[src/rtl/uart_rx_if.sv]
// Serial-receive bundle between the UART receiver and its consumer.
// The receiver takes the master side; the consumer drives rx and reads the results.
interface uart_rx_if;
  logic       rx;
  logic [7:0] data_in;
  logic       rx_valid;
  logic       frame_err;
  logic [1:0] rx_state;

  modport master (
    input  rx,
    output data_in,
    output rx_valid,
    output frame_err,
    output rx_state
  );

  modport slave (
    output rx,
    input  data_in,
    input  rx_valid,
    input  frame_err,
    input  rx_state
  );
endinterface

[src/rtl/uart_rx.sv]
// 8N1 UART receiver, LSB first, mid-bit sampling after a two-flop synchroniser.
// Emits a one-cycle rx_valid per good byte, or a one-cycle frame_err on a low stop bit.
module uart_rx #(
  parameter int unsigned CLKS_PER_BIT = 234
) (
  input  logic      clk,
  input  logic      rst_n,
  uart_rx_if.master bus
);

  localparam logic [7:0] LastCnt = 8'(CLKS_PER_BIT - 1);
  localparam logic [7:0] MidCnt  = 8'(CLKS_PER_BIT / 2 - 1);

  typedef enum logic [1:0] {
    StIdle  = 2'd0,
    StStart = 2'd1,
    StData  = 2'd2,
    StStop  = 2'd3
  } state_e;

  state_e     state_q, state_d;
  logic [7:0] clk_count_q, clk_count_d;
  logic [2:0] bit_index_q, bit_index_d;
  logic [7:0] shift_q, shift_d;
  logic       armed_q, armed_d;
  logic [7:0] data_in_q, data_in_d;
  logic       rx_valid_q, rx_valid_d;
  logic       frame_err_q, frame_err_d;
  logic       s1_q, s1_d;
  logic       rx_s_q, rx_s_d;

  always_comb begin
    state_d     = state_q;
    clk_count_d = clk_count_q;
    bit_index_d = bit_index_q;
    shift_d     = shift_q;
    armed_d     = armed_q;
    data_in_d   = data_in_q;
    rx_valid_d  = 1'b0;
    frame_err_d = 1'b0;
    s1_d        = bus.rx;
    rx_s_d      = s1_q;

    unique case (state_q)
      StIdle: begin
        clk_count_d = 8'd0;
        bit_index_d = 3'd0;
        if (rx_s_q) begin
          armed_d = 1'b1;
        end else if (armed_q) begin
          state_d = StStart;
        end
      end

      StStart: begin
        if (clk_count_q == MidCnt) begin
          clk_count_d = 8'd0;
          // A line that is high again at mid-start was only a glitch.
          state_d     = rx_s_q ? StIdle : StData;
        end else begin
          clk_count_d = clk_count_q + 8'd1;
        end
      end

      StData: begin
        if (clk_count_q == LastCnt) begin
          clk_count_d          = 8'd0;
          shift_d[bit_index_q] = rx_s_q;
          bit_index_d          = bit_index_q + 3'd1;
          if (bit_index_q == 3'd7) begin
            state_d = StStop;
          end
        end else begin
          clk_count_d = clk_count_q + 8'd1;
        end
      end

      StStop: begin
        if (clk_count_q == LastCnt) begin
          clk_count_d = 8'd0;
          state_d     = StIdle;
          if (rx_s_q) begin
            data_in_d  = shift_q;
            rx_valid_d = 1'b1;
          end else begin
            // Disarm so a held-low line break is not taken as a new start bit.
            frame_err_d = 1'b1;
            armed_d     = 1'b0;
          end
        end else begin
          clk_count_d = clk_count_q + 8'd1;
        end
      end

      default: state_d = StIdle;
    endcase
  end

  always_ff @(posedge clk) begin
    if (!rst_n) begin
      state_q     <= StIdle;
      clk_count_q <= 8'd0;
      bit_index_q <= 3'd0;
      shift_q     <= 8'd0;
      armed_q     <= 1'b1;
      data_in_q   <= 8'd0;
      rx_valid_q  <= 1'b0;
      frame_err_q <= 1'b0;
      s1_q        <= 1'b1;
      rx_s_q      <= 1'b1;
    end else begin
      state_q     <= state_d;
      clk_count_q <= clk_count_d;
      bit_index_q <= bit_index_d;
      shift_q     <= shift_d;
      armed_q     <= armed_d;
      data_in_q   <= data_in_d;
      rx_valid_q  <= rx_valid_d;
      frame_err_q <= frame_err_d;
      s1_q        <= s1_d;
      rx_s_q      <= rx_s_d;
    end
  end

  assign bus.data_in   = data_in_q;
  assign bus.rx_valid  = rx_valid_q;
  assign bus.frame_err = frame_err_q;
  assign bus.rx_state  = state_q;

endmodule
[src/flat_wrapper.sv]
// flat-port wrapper written by rule: the top's interface ports become plain ports
module uart_rx_flat 
#(
  parameter int unsigned CLKS_PER_BIT = 234
)
  (clk, rst_n, bus_rx, bus_data_in, bus_rx_valid, bus_frame_err, bus_rx_state);
  uart_rx_if bus_i ();
  input  logic clk;
  input  logic rst_n;
  input wire logic [$bits(bus_i.rx)-1:0] bus_rx;
  output wire logic [$bits(bus_i.data_in)-1:0] bus_data_in;
  output wire logic [$bits(bus_i.rx_valid)-1:0] bus_rx_valid;
  output wire logic [$bits(bus_i.frame_err)-1:0] bus_frame_err;
  output wire logic [$bits(bus_i.rx_state)-1:0] bus_rx_state;
  assign bus_i.rx = bus_rx;
  assign bus_data_in = bus_i.data_in;
  assign bus_rx_valid = bus_i.rx_valid;
  assign bus_frame_err = bus_i.frame_err;
  assign bus_rx_state = bus_i.rx_state;
  uart_rx #(.CLKS_PER_BIT(CLKS_PER_BIT)) u_core (.clk(clk), .rst_n(rst_n), .bus(bus_i));
endmodule
[config.mk]
export PLATFORM = asap7
export DESIGN_NAME = uart_rx_flat
export DESIGN_NICKNAME = d
export VERILOG_FILES = /design/src/rtl/uart_rx_if.sv /design/src/rtl/uart_rx.sv /design/src/flat_wrapper.sv
export SDC_FILE = /design/constraint.sdc
export NUM_CORES = 1
export LEC_CHECK = 0
export ABC_AREA = 1
export BUFFER_PORTS_ARGS = -buffer_cell BUFx4_ASAP7_75t_R
export CORE_AREA = 1 1 9.4 8.8
export CORNER = WC
export CTS_CLUSTER_SIZE = 16
export DETAILED_ROUTE_END_ITERATION = 16
export DIE_AREA = 0 0 10.4 9.8
export HOLD_SLACK_MARGIN = 12.0
export PLACE_DENSITY = 0.59
export SLEW_MARGIN = 15
export SYNTH_ARGS = -nofsm -noshare
export SYNTH_HDL_FRONTEND = slang
export SYNTH_SLANG_ARGS = --single-unit
export TNS_END_PERCENT = 1
[constraint.sdc]
# times in ps, capacitances in fF
create_clock -name clk -period 1050 [get_ports clk]
set_input_delay 210 -clock clk [delete_from_list [all_inputs] [get_ports clk]]
set_output_delay 210 -clock clk [all_outputs]
set_load 0.5 [all_outputs]
Word level (Yosys, flattened, before mapping)
Index checks and enable logic that the tools add are counted.
{ "word_totals": {"wordCells": 61, "register_bits": 34, "input_bits": 3, "output_inout_bits": 12} }
{ "op_classes": {"addsub": 2, "mux": 22, "order_cmp": 2, "n_eq_ne": 14, "reduce_logical": 11} }
{ "op_table": {"columns": ["cell", "n"], "rows": [
  ["case mux 8 bit (3 select lines)", 1],
  ["2-to-1 mux 8 bit", 2],
  ["2-to-1 mux 2 bit", 7],
  ["inequality test 2 x 1 -> 1 bit, second input constant", 6],
  ["adder 8 x 1 -> 8 bit, second input constant", 1],
  ["bitwise mux 8 bit", 1],
  ["equality test 8 x 7 -> 1 bit, second input constant", 1],
  ["equality test 8 bit, second input constant", 1],
  ["case mux 2 bit (4 select lines)", 1],
  ["2-to-1 mux 1 bit", 6],
  ["case mux 3 bit (2 select lines)", 1],
  ["AND reduction 3 bit", 2],
  ["AND reduction 6 bit", 1],
  ["equality test 2 bit, second input constant", 2],
  ["< comparator 3 x 4 -> 1 bit, second input constant", 1],
  ["inequality test 2 bit, second input constant", 2],
  ["AND reduction 2 bit", 2],
  ["AND reduction 4 bit", 1],
  ["nonzero test 2 bit", 2],
  ["adder 3 x 1 -> 3 bit, second input constant", 1],
  ["demux 1 bit (select 3 bit)", 1],
  ["equality test 3 bit, second input constant", 1],
  ["greater-or-equal comparator 3 x 1 -> 1 bit, second input constant", 1],
  ["2-to-1 mux 3 bit", 1],
  ["5 further kinds", 5]
]} }

Depth between registers and ports, before layout
Gate-level depths: netlist (run 1).
{ "logic_depth": {"ltp_word": 5, "depth_mapped": 8, "depth_no_buf": 8} }

Worst setup path after synthesis (run 1)
No wires, ideal clock.
{ "synth_path": {"path_type": "input to register", "startpoint": "input port rst_n", "endpoint": "register u_core.data_in_q[4], in the netlist u_core.bus.data_in[4]", "setup_time_ps": 28.2, "arrival_ps": 387.9, "n_path_buf": 2, "setup_slack_ps": 633.9, "required_ps": 1021.8, "stages": 5, "path_cell_list": "BUFx2 -> INVx1 -> BUFx10 -> AOI21x1 -> OA21x2"} }
{ "synth_rtl": {"columns": ["item", "line_no", "text"], "rows": [
  ["start: declaration", "flat_wrapper.sv:9", "input logic rst_n;"],
  ["end signal: assignment", "uart_rx.sv:117", "data_in_q <= data_in_d;"],
  ["end: declaration", "uart_rx.sv:26", "logic [7:0] data_in_q, data_in_d;"]
]} }

Worst setup path after layout (run 1)
{ "layout_path": {"startpoint": "register u_core.state_q[1], in the netlist u_core.bus.rx_state[1]", "endpoint": "output port bus_rx_state[1]"} }
{ "layout_rtl": {"columns": ["item", "line_no", "text"], "rows": [
  ["start: declaration", "uart_rx.sv:21", "state_e state_q, state_d;"],
  ["start signal: assignment", "uart_rx.sv:101", "state_q <= StIdle;"],
  ["start signal: assignment", "uart_rx.sv:112", "state_q <= state_d;"],
  ["end: declaration", "flat_wrapper.sv:14", "output wire logic [$bits(bus_i.rx_state)-1:0] bus_rx_state;"]
]} }
No word-level cell between the ends.

==> results of run 1 <==
-- state kept, by name, indices dropped and copies added, names as in the netlist, 2 cells and up --
name                 cells
u_core.bit_index_q       3
u_core.bus.rx_state      2
u_core.clk_count_q       8
u_core.bus.data_in       8
u_core.shift_q           8
-- final cells by class --
class                           count  area [um2]
Fill cell                         350        33.1
Multi-Input combinational cell    127        14.4
Sequential cell                    34        9.91
Inverter                           42        2.26
Tap cell                           56        1.63
Timing Repair Buffer               14        1.43
Clock buffer                        6       0.481
Clock inverter                      2       0.146
-- cell usage after synthesis (all sizes together), types with 3 or more instances --
| cell type | n |
|---|---|
| NOR3 | 3 |
| AO21 | 6 |
| NAND3 | 11 |
| OAI21 | 9 |
| INV | 42 |
| AOI21 | 22 |
| OA21 | 10 |
| NOR2 | 22 |
| AND3 | 11 |
| DFFHQN | 34 |
| AND2 | 6 |
| BUF | 9 |
| NAND2 | 18 |
-- logic make-up (layout without fill, tap and decap cells) --
logic type | count (synthesis) | after routing | share of synthesized area [%]
xor+xnor | 3 | 3 | 1.73
simple gates | 75 | 75 | 30.4
buf+inv | 51 | 64 | 12.8
flops | 34 | 34 | 35.6
compound gates | 49 | 49 | 19.4
-- through the flow --
stage,instances,util (%),hold WS [ps],instance area (um2)
after floorplan,212,-,67.4,27.8
after global placement,273,46.8,73.3,29.6
after detailed placement,273,46.8,69.1,29.6
after CTS,281,47.8,70.5,30.2
after global routing,281,47.8,73.2,30.2
final,281,47.8,70.0,30.2
-- layout by cell type (no fill, tap or decap) --
cell type  instances
AND3x2             2
BUFx4             14
OA21x2            10
AOI21x1           22
NOR2x2             8
INVx1             35
INVx3              3
OA211x2            2
AND2x2             6
AO21x1             5
NAND3x2            1
NOR2x1            14
NAND2x1           16
NAND2x2            2
AND3x4             1
INVx11             1
DFFHQNx1          34
INVx2              3
NAND3x1           10
XOR2x2             2
AO21x2             1
AND3x1             8
BUFx2              5
OR3x1              2
AND4x2             1
OR2x2              1
INVx8              2
XNOR2x2            1
OAI21x1            9
BUFx4f             1
NOR3x1             3
-- layer usage --
| layer | up-vias | GRT usage [%] | part of all wire (%) |
|---|---|---|---|
| M1 | 687 | - | - |
| M2 | 792 | 11.6 | 46 |
| M3 | 47 | 8.60 | 44 |
| M4 | 15 | 2.09 | 6.6 |
| M5 | 0 | 1.76 | 2.7 |
| M6 | 0 | 0 | 0 |
| M7 | - | 0 | 0 |
-- how the worst max path moves through the flow --
stage,start,to,depth (start not counted)
after floorplan,rst_n,u_core.bus.data_in[4],5
after global placement,rst_n,u_core.clk_count_q[7],5
after detailed placement,rst_n,u_core.clk_count_q[7],5
after CTS,u_core.bus.rx_state[1],bus_rx_state[1],2
after global routing,u_core.bus.rx_state[1],bus_rx_state[1],2
final,u_core.bus.rx_state[1],bus_rx_state[1],2
-- where the power goes --
part	switching (mW)	total, mW	leakage (nW)	internal, mW
sequential	0.000938	0.0316	87.8	0.0306
clock	0.0104	0.0162	8.72	0.00581
combinational	0.00434	0.00710	296	0.00246
==> key figures, run 1 <==
Setup path
  • Critical path required time: 840 ps
  • R2r endpoint: u_core.bus.data_in[4]
  • Crit Path Max Fanout: 5
  • Critical path's largest stage delay: 147 ps
  • CP max-delay cell: DFFHQNx1
  • Critical path, cell by cell: INVx8 -> BUFx4
  • Worst r2r path cells: 4
  • Worst R2R Setup Slack: 613 ps
  • Crit. End Element: primary output
  • Startpoint types: flop
  • CP bufs+invs: 2
  • Delay-heaviest family, CP: flip-flops
  • Critical path class: reg -> out
  • Data arrival, critical path: between 200 and 300 ps
  • FF-to-FF Start: u_core.rx_s_q

Synth
  • FF+latch count, synth: 34
  • Mapped Cells: 212
  • Top area cells in the synthesized netlist: DFFHQNx1 (36%), AOI21x1 (9.2%), NAND3x1 (5.8%), INVx1 (5.7%), NAND2x1 (5.0%)
  • Post-synth top area share: 35.6%
  • Seq/Total Area, Yosys: 35.6%
  • Cell Area, Synth: between 20 and 30 um2
  • Commonest register cell after synthesis: DFFHQNx1
  • Ys async rst share: 0%
  • Mean Syn Cell Area: 0.131 um2
  • Synthesized Nets: 215
  • Cell taking the most area after synthesis: DFFHQNx1
  • Distinct cell type count of the synthesized netlist: 33
  • Yosys warning count: 1

Place
  • GP Congestion: 0.531
  • Port buffer count: 14
  • Post-DP HPWL: between 200 and 300 um
  • Pre-CTS WS: 565 ps

Final layout
  • Area Growth Syn to Fin: 8.53%
  • # diodes: 0
  • Layout net count: approximately 230
  • Layout cell share with drive strength beyond 1: 29.8%

Min path
  • Hold WC Path Type: reg -> reg
  • Hold Crit Start: u_core.rx_s_d
  • Hold Crit Depth: 1
  • Hold Path End: u_core.rx_s_q

Clock network
  • CTS tree: done
  • H-tree depth: 2
  • CTS Hold Bufs: 0
  • CTS root buf: BUFx2
  • Clk slew on worst S/H paths: 52 ps
  • Sinks on the clock net: 34
  • Clk buf depth: 2
  • PostCTS Resize Cnt: 0
  • Total CTS buffers: 5
  • Clk Latency, worst-skew pair: just under 80 ps
  • Post CTS Setup Buffer Count: 0

Route
  • Routed wl M4: 24 um
  • Via count: 1,541
  • Drt pass-1 iters: 2
  • Routed wl M3: 162 um
  • Iteration-0 DRC count of the detailed router: 36
  • Routed wire length: 366 um
  • Drt drc: 0
  • Antenna Nets Post-Route: 0
  • Avg Vias per Cell: 5.48
  • DR WL/cell: 1.30 um
  • DRT M2 WL: 168 um

STA
  • Fin. Hold Viols: 0
  • Slew margin rel.: between 30% and 40%
  • Fmax: roughly 2.0 GHz
  • Setup TNS: 0 ps
  • Fin crit period: 505 ps
  • Tcrit/Tclk final: 48.1%
  • Final Skew: ~7.6 ps
  • Final max-slew violation count: 0
  • Unrepaired setup endpoints after global routing: false
  • Setup violators final: 0
  • Worst slew pin tran: roughly 200 ps
  • Fin worst setup slack: 545 ps

Floorplan
  • Core box area: roughly 63 um2
  • Initial Util: 44.0%
  • Num ports: 15
  • Die Span X: around 10 um
  • # rows: 28
  • Die area: 102 um2
  • Height of the chip: 9.80 um

Power and ir drop
  • Power per cell area: 1820 nW/um2
  • Peak supply drop: ~0.46 mV
  • Total power: 0.0549 mW
  • Leak Pwr: around 390 nW

Global routing
  • Total grt overflow: 0
  • Tot GR Track Use: 4.89%
  • First-pass GRT wire length: 657 um
  • Vias in the first global route: 1,533
  • Largest net degree at the start of global routing: 22

Job
  • Max_cap viols: 0

Outcome
  • Status: finished clean
(Power assumes the default switching activity.)
==> run 2, diff against run 1 <==
Clock period 1050 ps to 497 ps, I/O delays scaled along.
==> run 2 against run 1 <==
Compared with the run above:
- critical path depth rose by 3
- combinational power rose by 110%
- sequential power rose by 110%
- first-iteration DRC count is 72% lower
- setup slack got worse by 450 ps
- clock-buffer cell count grew 2
- total power rose by 120%
- via count up 2.7%
- cell count up 0.71%
- worst hold slack worse by 20 ps
==> key figures, run 2 (same netlist as run 1, synthesis figures left out) <==
Outcome
  • Status: finished clean (unchanged)

Floorplan
  • Die Span X: 10.4 um (unchanged)
  • Initial Util: 44.0% (unchanged)
  • # rows: 28 (unchanged)
  • Die area: 102 um2 (unchanged)
  • Height of the chip: 9.80 um (unchanged)
  • Num ports: 15 (unchanged)
  • Core box area: 63.3 um2 (unchanged)

Setup path
  • Critical path, cell by cell: INVx11 -> AND3x1 -> AND3x1 -> BUFx2 -> OA21x2 (was INVx8 -> BUFx4)
  • CP bufs+invs: 2 (unchanged)
  • Startpoint types: flop (unchanged)
  • FF-to-FF Start: u_core.rx_s_q (unchanged)
  • Delay-heaviest family, CP: flip-flops (unchanged)
  • Top cell by count, worst path: AND3x1
  • CP max-delay cell: DFFHQNx1 (unchanged)
  • Critical path's largest stage delay: 143 ps (was 147 ps)
  • Crit. End Element: flop (was primary output)
  • R2r endpoint: u_core.bus.data_in[4] (unchanged)
  • Critical path class: reg -> reg (was reg -> out)
  • Worst R2R Setup Slack: 99 ps (was 613 ps)
  • Crit Path Max Fanout: 16 (was 5)
  • Worst r2r path cells: 5 (was 4)
  • Data arrival, critical path: 455 ps (was 295 ps)
  • CP Depth: 5 (was 2)
  • Critical path required time: 554 ps (was 840 ps)

Clock network
  • Sinks on the clock net: 34 (unchanged)
  • PostCTS Resize Cnt: 0 (unchanged)
  • H-tree depth: 2 (unchanged)
  • Clk buf depth: 2 (unchanged)
  • Total CTS buffers: 5 (unchanged)
  • Clk Latency, worst-skew pair: 76 ps (was 77 ps)
  • Post CTS Setup Buffer Count: 0 (unchanged)
  • CTS tree: done (unchanged)
  • CTS root buf: BUFx2 (unchanged)
  • CTS Hold Bufs: 0 (unchanged)
  • Clk slew on worst S/H paths: 47 ps (was 52 ps)

Route
  • Routed wire length: 370 um (was 366 um)
  • DR WL/cell: 1.31 um (was 1.30 um)
  • Antenna Nets Post-Route: 0 (unchanged)
  • Iteration-0 DRC count of the detailed router: 10 (was 36)
  • Via count: 1,582 (was 1,541)
  • Avg Vias per Cell: 5.59 (was 5.48)
  • Drt pass-1 iters: 4 (was 2)
  • Drt drc: 0 (unchanged)

STA
  • Setup TNS: 0 ps (unchanged)
  • Hold slack: 49.5 ps (was 70.0 ps)
  • Setup violators final: 0 (unchanged)
  • Worst slew pin tran: 160 ps (was 204 ps)
  • Final max-slew violation count: 0 (unchanged)
  • Fin. Hold Viols: 0 (unchanged)
  • Tcrit/Tclk final: 80.2%
  • Final Skew: 6.88 ps (was 7.59 ps)
  • Fmax: roughly 2.5 GHz
  • Slew margin rel.: 50.0% (was 36.2%)
  • Unrepaired setup endpoints after global routing: false (unchanged)
  • Fin crit period: 398 ps

Power and ir drop
  • Peak supply drop: 0.901 mV (was 0.463 mV)
  • Leak Pwr: 399 nW (was 393 nW)
  • Power per cell area: 3980 nW/um2 (was 1820 nW/um2)

Min path
  • Hold WC Path Type: in -> reg (was reg -> reg)
  • Hold Path End: u_core.rx_s_q (unchanged)
  • Hold Crit Depth: 2 (was 1)
  • Hold Crit Start: rst_n (was u_core.rx_s_d)

Final layout
  • Commonest cells after routing, fill and taps aside: INVx1 (35), DFFHQNx1 (34), AOI21x1 (22) (unchanged)
  • # diodes: 0 (unchanged)
  • Layout net count: 229 (was 227)
  • Layout cell share with drive strength beyond 1: 30.4% (was 29.8%)
  • # fillers: 346 (was 350)
  • Most common cell after layout, fill and taps aside: INVx1 (unchanged)
  • Area Growth Syn to Fin: 9.53% (was 8.53%)

Global routing
  • Total grt overflow: 0 (unchanged)
  • Largest net degree at the start of global routing: 18 (was 22)
  • Tot GR Track Use: 4.96% (was 4.89%)
  • Vias in the first global route: 1,529 (was 1,533)
  • First-pass GRT wire length: 661 um (was 657 um)

Place
  • Port buffer count: 14 (unchanged)
  • GP Congestion: 0.506 (was 0.531)
  • Post-DP HPWL: 294 um (was 291 um)

Job
  • Max_cap viols: 0 (unchanged)
## run 2: cell types whose count changed in the layout (fill, tap and decap cells not counted)
cell,change
BUFx2,+3
INVx3,-2
BUFx10,+1
## run 2: routing by layer
layer | vias up | wire length, um | track usage (%) | share of wire [%]
M1 | 691 | - | - | -
M2 | 833 | 170 | 11.6 | 46
M3 | 44 | 168 | 9.08 | 45
M4 | 14 | 20 | 2.01 | 5.4
M5 | 0 | 10 | 1.55 | 2.7
M6 | 0 | 0 | 0 | 0
M7 | - | 0 | 0 | 0
## run 2: power by group
| group | internal, mW | switching [mW] | leakage (nW) |
|---|---|---|---|
| registers | 0.0647 | 0.00190 | 87.8 |
| clock network | 0.0190 | 0.0209 | 11.8 |
| logic | 0.00525 | 0.00931 | 299 |
| total | 0.0889 | 0.0321 | 399 |
## run 2: metrics by stage
stage	std cells	worst slack [ps]	power [mW]	instance area (um2)	util, %
2_1_floorplan	212	141	0.0828	27.8	-
3_3_place_gp	275	109	0.0845	29.7	47.0
3_5_place_dp	275	104	0.0844	29.7	47.0
4_1_cts	283	97.5	0.122	30.5	48.2
5_1_grt	283	79.1	0.125	30.5	48.2
6_report	283	98.5	0.121	30.5	48.2
## run 2: worst max path at each step
stage	start	end	slack (ps)
after CTS	u_core.bus.rx_state[1]	bus_rx_state[1]	97
after floorplan	u_core.rx_s_q	u_core.bus.data_in[0]	141
final	u_core.rx_s_q	u_core.bus.data_in[4]	99
after detailed placement	u_core.rx_s_q	u_core.bus.data_in[4]	104
after global placement	u_core.rx_s_q	u_core.bus.data_in[4]	109
after global routing	u_core.rx_s_q	u_core.bus.data_in[4]	79
## run 2: worst register-to-register path, delay by kind of cell, from the launching register on
| family | cells | stage delay (ps) |
|---|---|---|
| flops | 1 | 143 |
| buf+inv | 2 | 97 |
| simple gates | 2 | 84 |
| compound gates | 1 | 55 |
## run 2: area by class of cell
cell class,instances,area [um2],area share [%]
Sequential cell,34,9.91,32.5
Multi-Input combinational cell,127,14.4,47.1
Timing Repair Buffer,16,1.57,5.16
Clock buffer,8,0.758,2.49
Inverter,42,2.26,7.41
Tap cell,56,1.63,5.35
==> run 3, diff against run 2 <==
Settings changed: PLACE_DENSITY 0.59 to 0.62.
Clock period 497 ps to 340 ps, I/O delays scaled along.
==> run 3 against run 2 <==
Compared with the run above:
- the flow now finishes with violations (negative setup slack)
- first-iteration DRC count grew 140%
- combinational power grew 110%
- highest routed layer unchanged
- non-clock buffer count grew 34
- design area grew 12%
- clock power grew 20%
==> key figures, run 3 (same netlist as run 1, synthesis figures left out) <==
Outcome
  • Status: finished with violations (was finished clean)
  • Failing checks: negative setup slack

Place
  • Port buffer count: 14 (unchanged)
  • DP Cell Count: 303 (was 275)
  • GP Congestion: 0.520 (was 0.506)
  • Post-DP HPWL: 317 um (was 294 um)

Floorplan
  • Die Span X: 10.4 um (unchanged)
  • # rows: 28 (unchanged)
  • Die area: 102 um2 (unchanged)
  • Core box area: 63.3 um2 (unchanged)
  • Num ports: 15 (unchanged)
  • Initial Util: 44.0% (unchanged)
  • Height of the chip: 9.80 um (unchanged)

Setup path
  • Crit Path Max Fanout: 6 (was 16)
  • Data arrival, critical path: 407 ps (was 455 ps)
  • Critical path's largest stage delay: 107 ps (was 143 ps)
  • Crit. End Element: flop (unchanged)
  • Startpoint types: flop (unchanged)
  • Worst r2r path cells: 6 (was 5)
  • CP max-delay cell: DFFHQNx1 (unchanged)
  • Crit path to: u_core.clk_count_q[6] (was u_core.bus.data_in[4])
  • R2r endpoint: u_core.clk_count_q[6] (was u_core.bus.data_in[4])
  • Worst R2R Setup Slack: -11 ps (was 99 ps)
  • Critical path, cell by cell: NOR2x1 -> AND2x2 -> AOI21x1 -> NOR2x2 -> NOR2x2 -> AND3x4 (was INVx11 -> AND3x1 -> AND3x1 -> BUFx2 -> OA21x2)
  • Crit path from: u_core.clk_count_q[0] (was u_core.rx_s_q)
  • FF-to-FF Start: u_core.clk_count_q[0] (was u_core.rx_s_q)
  • Critical path class: reg -> reg (unchanged)
  • Critical path required time: 396 ps (was 554 ps)
  • Top cell by count, worst path: NOR2x2 (was AND3x1)

Final layout
  • Commonest cells after routing, fill and taps aside: INVx1 (33), DFFHQNx1 (33), BUFx2 (30) (was INVx1 (35), DFFHQNx1 (34), AOI21x1 (22))
  • # diodes: 0 (unchanged)
  • Area Growth Syn to Fin: 22.7% (was 9.53%)
  • Multi-input gate area: 14.9 um2 (was 14.4 um2)
  • Layout cell share with drive strength beyond 1: 42.9% (was 30.4%)
  • # fillers: 360 (was 346)
  • Finished Layout Cells: 317 (was 283)
  • Layout net count: 263 (was 229)
  • FF/Latch Area: 9.93 um2 (was 9.91 um2)

STA
  • Fin worst setup slack: -11.2 ps (was 98.5 ps)
  • Fmax: 2.85 GHz (was 2.51 GHz)
  • Worst slew pin tran: 88.0 ps (was 160 ps)
  • Hold slack: 29.1 ps (was 49.5 ps)
  • Final Skew: 8.75 ps (was 6.88 ps)
  • Fin. Hold Viols: 0 (unchanged)
  • Setup violators final: 20 (was 0)
  • Fin crit period: 351 ps (was 398 ps)
  • Unrepaired setup endpoints after global routing: true (was false)
  • Slew margin rel.: 72.5% (was 50.0%)
  • Tcrit/Tclk final: 103% (was 80.2%)
  • Final max-slew violation count: 0 (unchanged)

Min path
  • Hold WC Path Type: in -> reg (unchanged)
  • Hold Crit Start: bus_rx (was rst_n)

Clock network
  • Clk slew on worst S/H paths: 52 ps (was 47 ps)
  • CTS tree: done (unchanged)
  • Total CTS buffers: 5 (unchanged)
  • Clk Latency, worst-skew pair: 78 ps (was 76 ps)
  • Clk buf depth: 2 (unchanged)
  • CTS root buf: BUFx2 (unchanged)
  • Sinks on the clock net: 34 (unchanged)
  • H-tree depth: 2 (unchanged)

Route
  • Iteration-0 DRC count of the detailed router: 24 (was 10)
  • Via count: 1,704 (was 1,582)
  • Drt drc: 0 (unchanged)
  • Drt pass-1 iters: 3 (was 4)
  • DR WL/cell: 1.32 um (was 1.31 um)
  • Routed wire length: 418 um (was 370 um)
  • Antenna Nets Post-Route: 0 (unchanged)
  • Avg Vias per Cell: 5.38 (was 5.59)

Global routing
  • Total grt overflow: 0 (unchanged)
  • First-pass GRT wire length: 723 um (was 661 um)
  • Tot GR Track Use: 5.49% (was 4.96%)
  • Largest net degree at the start of global routing: 19 (was 18)
  • Vias in the first global route: 1,673 (was 1,529)

Job
  • Max_cap viols: 0 (unchanged)

Power and ir drop
  • Leak Pwr: 503 nW (was 399 nW)
  • Peak supply drop: 1.50 mV (was 0.901 mV)
  • Power per cell area: 5160 nW/um2 (was 3980 nW/um2)
## run 3: cell count changes in the layout (fill, tap and decap cells not counted), sizes merged
cell  change
BUF      +33
INV       +1
## run 3: worst min-delay path by stage
stage | endpoint | slack (ps) | cells past startpoint
3_5_place_dp | u_core.rx_s_q | 71 | 1
4_1_cts | u_core.rx_s_d | 27 | 2
3_3_place_gp | u_core.rx_s_q | 68 | 1
6_report | u_core.rx_s_d | 29 | 2
2_1_floorplan | u_core.rx_s_q | 68 | 1
5_1_grt | u_core.rx_s_d | 21 | 2
## run 3: timing repair
action                                  4_1_cts  5_1_grt
endpoints found under the hold margin         1        0
gates cloned                                  1        0
setup buffers                                 4        0
endpoints found under the setup margin       18       29
gates resized for setup                      17        3
pin swaps                                    10        4
hold buffers                                  1        0
## run 3: layout make-up
class / count / area share (%)
Clock buffer: 7 / 1.49
Inverter: 42 / 6.74
Multi-Input combinational cell: 127 / 43.5
Tap cell: 56 / 4.78
Sequential cell: 34 / 29.1
Timing Repair Buffer: 50 / 14.2
Clock inverter: 1 / 0.213
## run 3: critical path, delay by kind of cell, from the launching register on
family | cells | cell delay (ps)
simple gates | 5 | 183
flops | 1 | 107
compound gates | 1 | 38
## run 3: stage by stage
| stage | setup WS (ps) | power (mW) | area, um2 | utilization (%) | setup TNS (ps) |
|---|---|---|---|---|---|
| 6_report | -11.2 | 0.176 | 34.2 | 54.0 | -88.5 |
| 4_1_cts | -10.8 | 0.177 | 34.0 | 53.8 | -118 |
| 2_1_floorplan | -9.16 | 0.121 | 27.9 | - | -112 |
| 3_3_place_gp | -0.959 | 0.127 | 32.1 | 50.8 | -0.959 |
| 5_1_grt | -24.6 | 0.183 | 34.2 | 54.0 | -434 |
| 3_5_place_dp | -5.10 | 0.127 | 32.1 | 50.8 | -30.7 |
## run 3: report_power, final
part           switching (mW)  internal [mW]
clock network          0.0306         0.0172
registers             0.00207         0.0945
logic                  0.0163         0.0152
## run 3: metal layers
layer	global-route usage [%]	vias up	routed length, um
M4	2.40	11	26
M7	0	-	0
M3	9.44	45	181
M6	0	0	0
M2	13.3	890	201
M5	1.84	0	8
M1	-	758	-
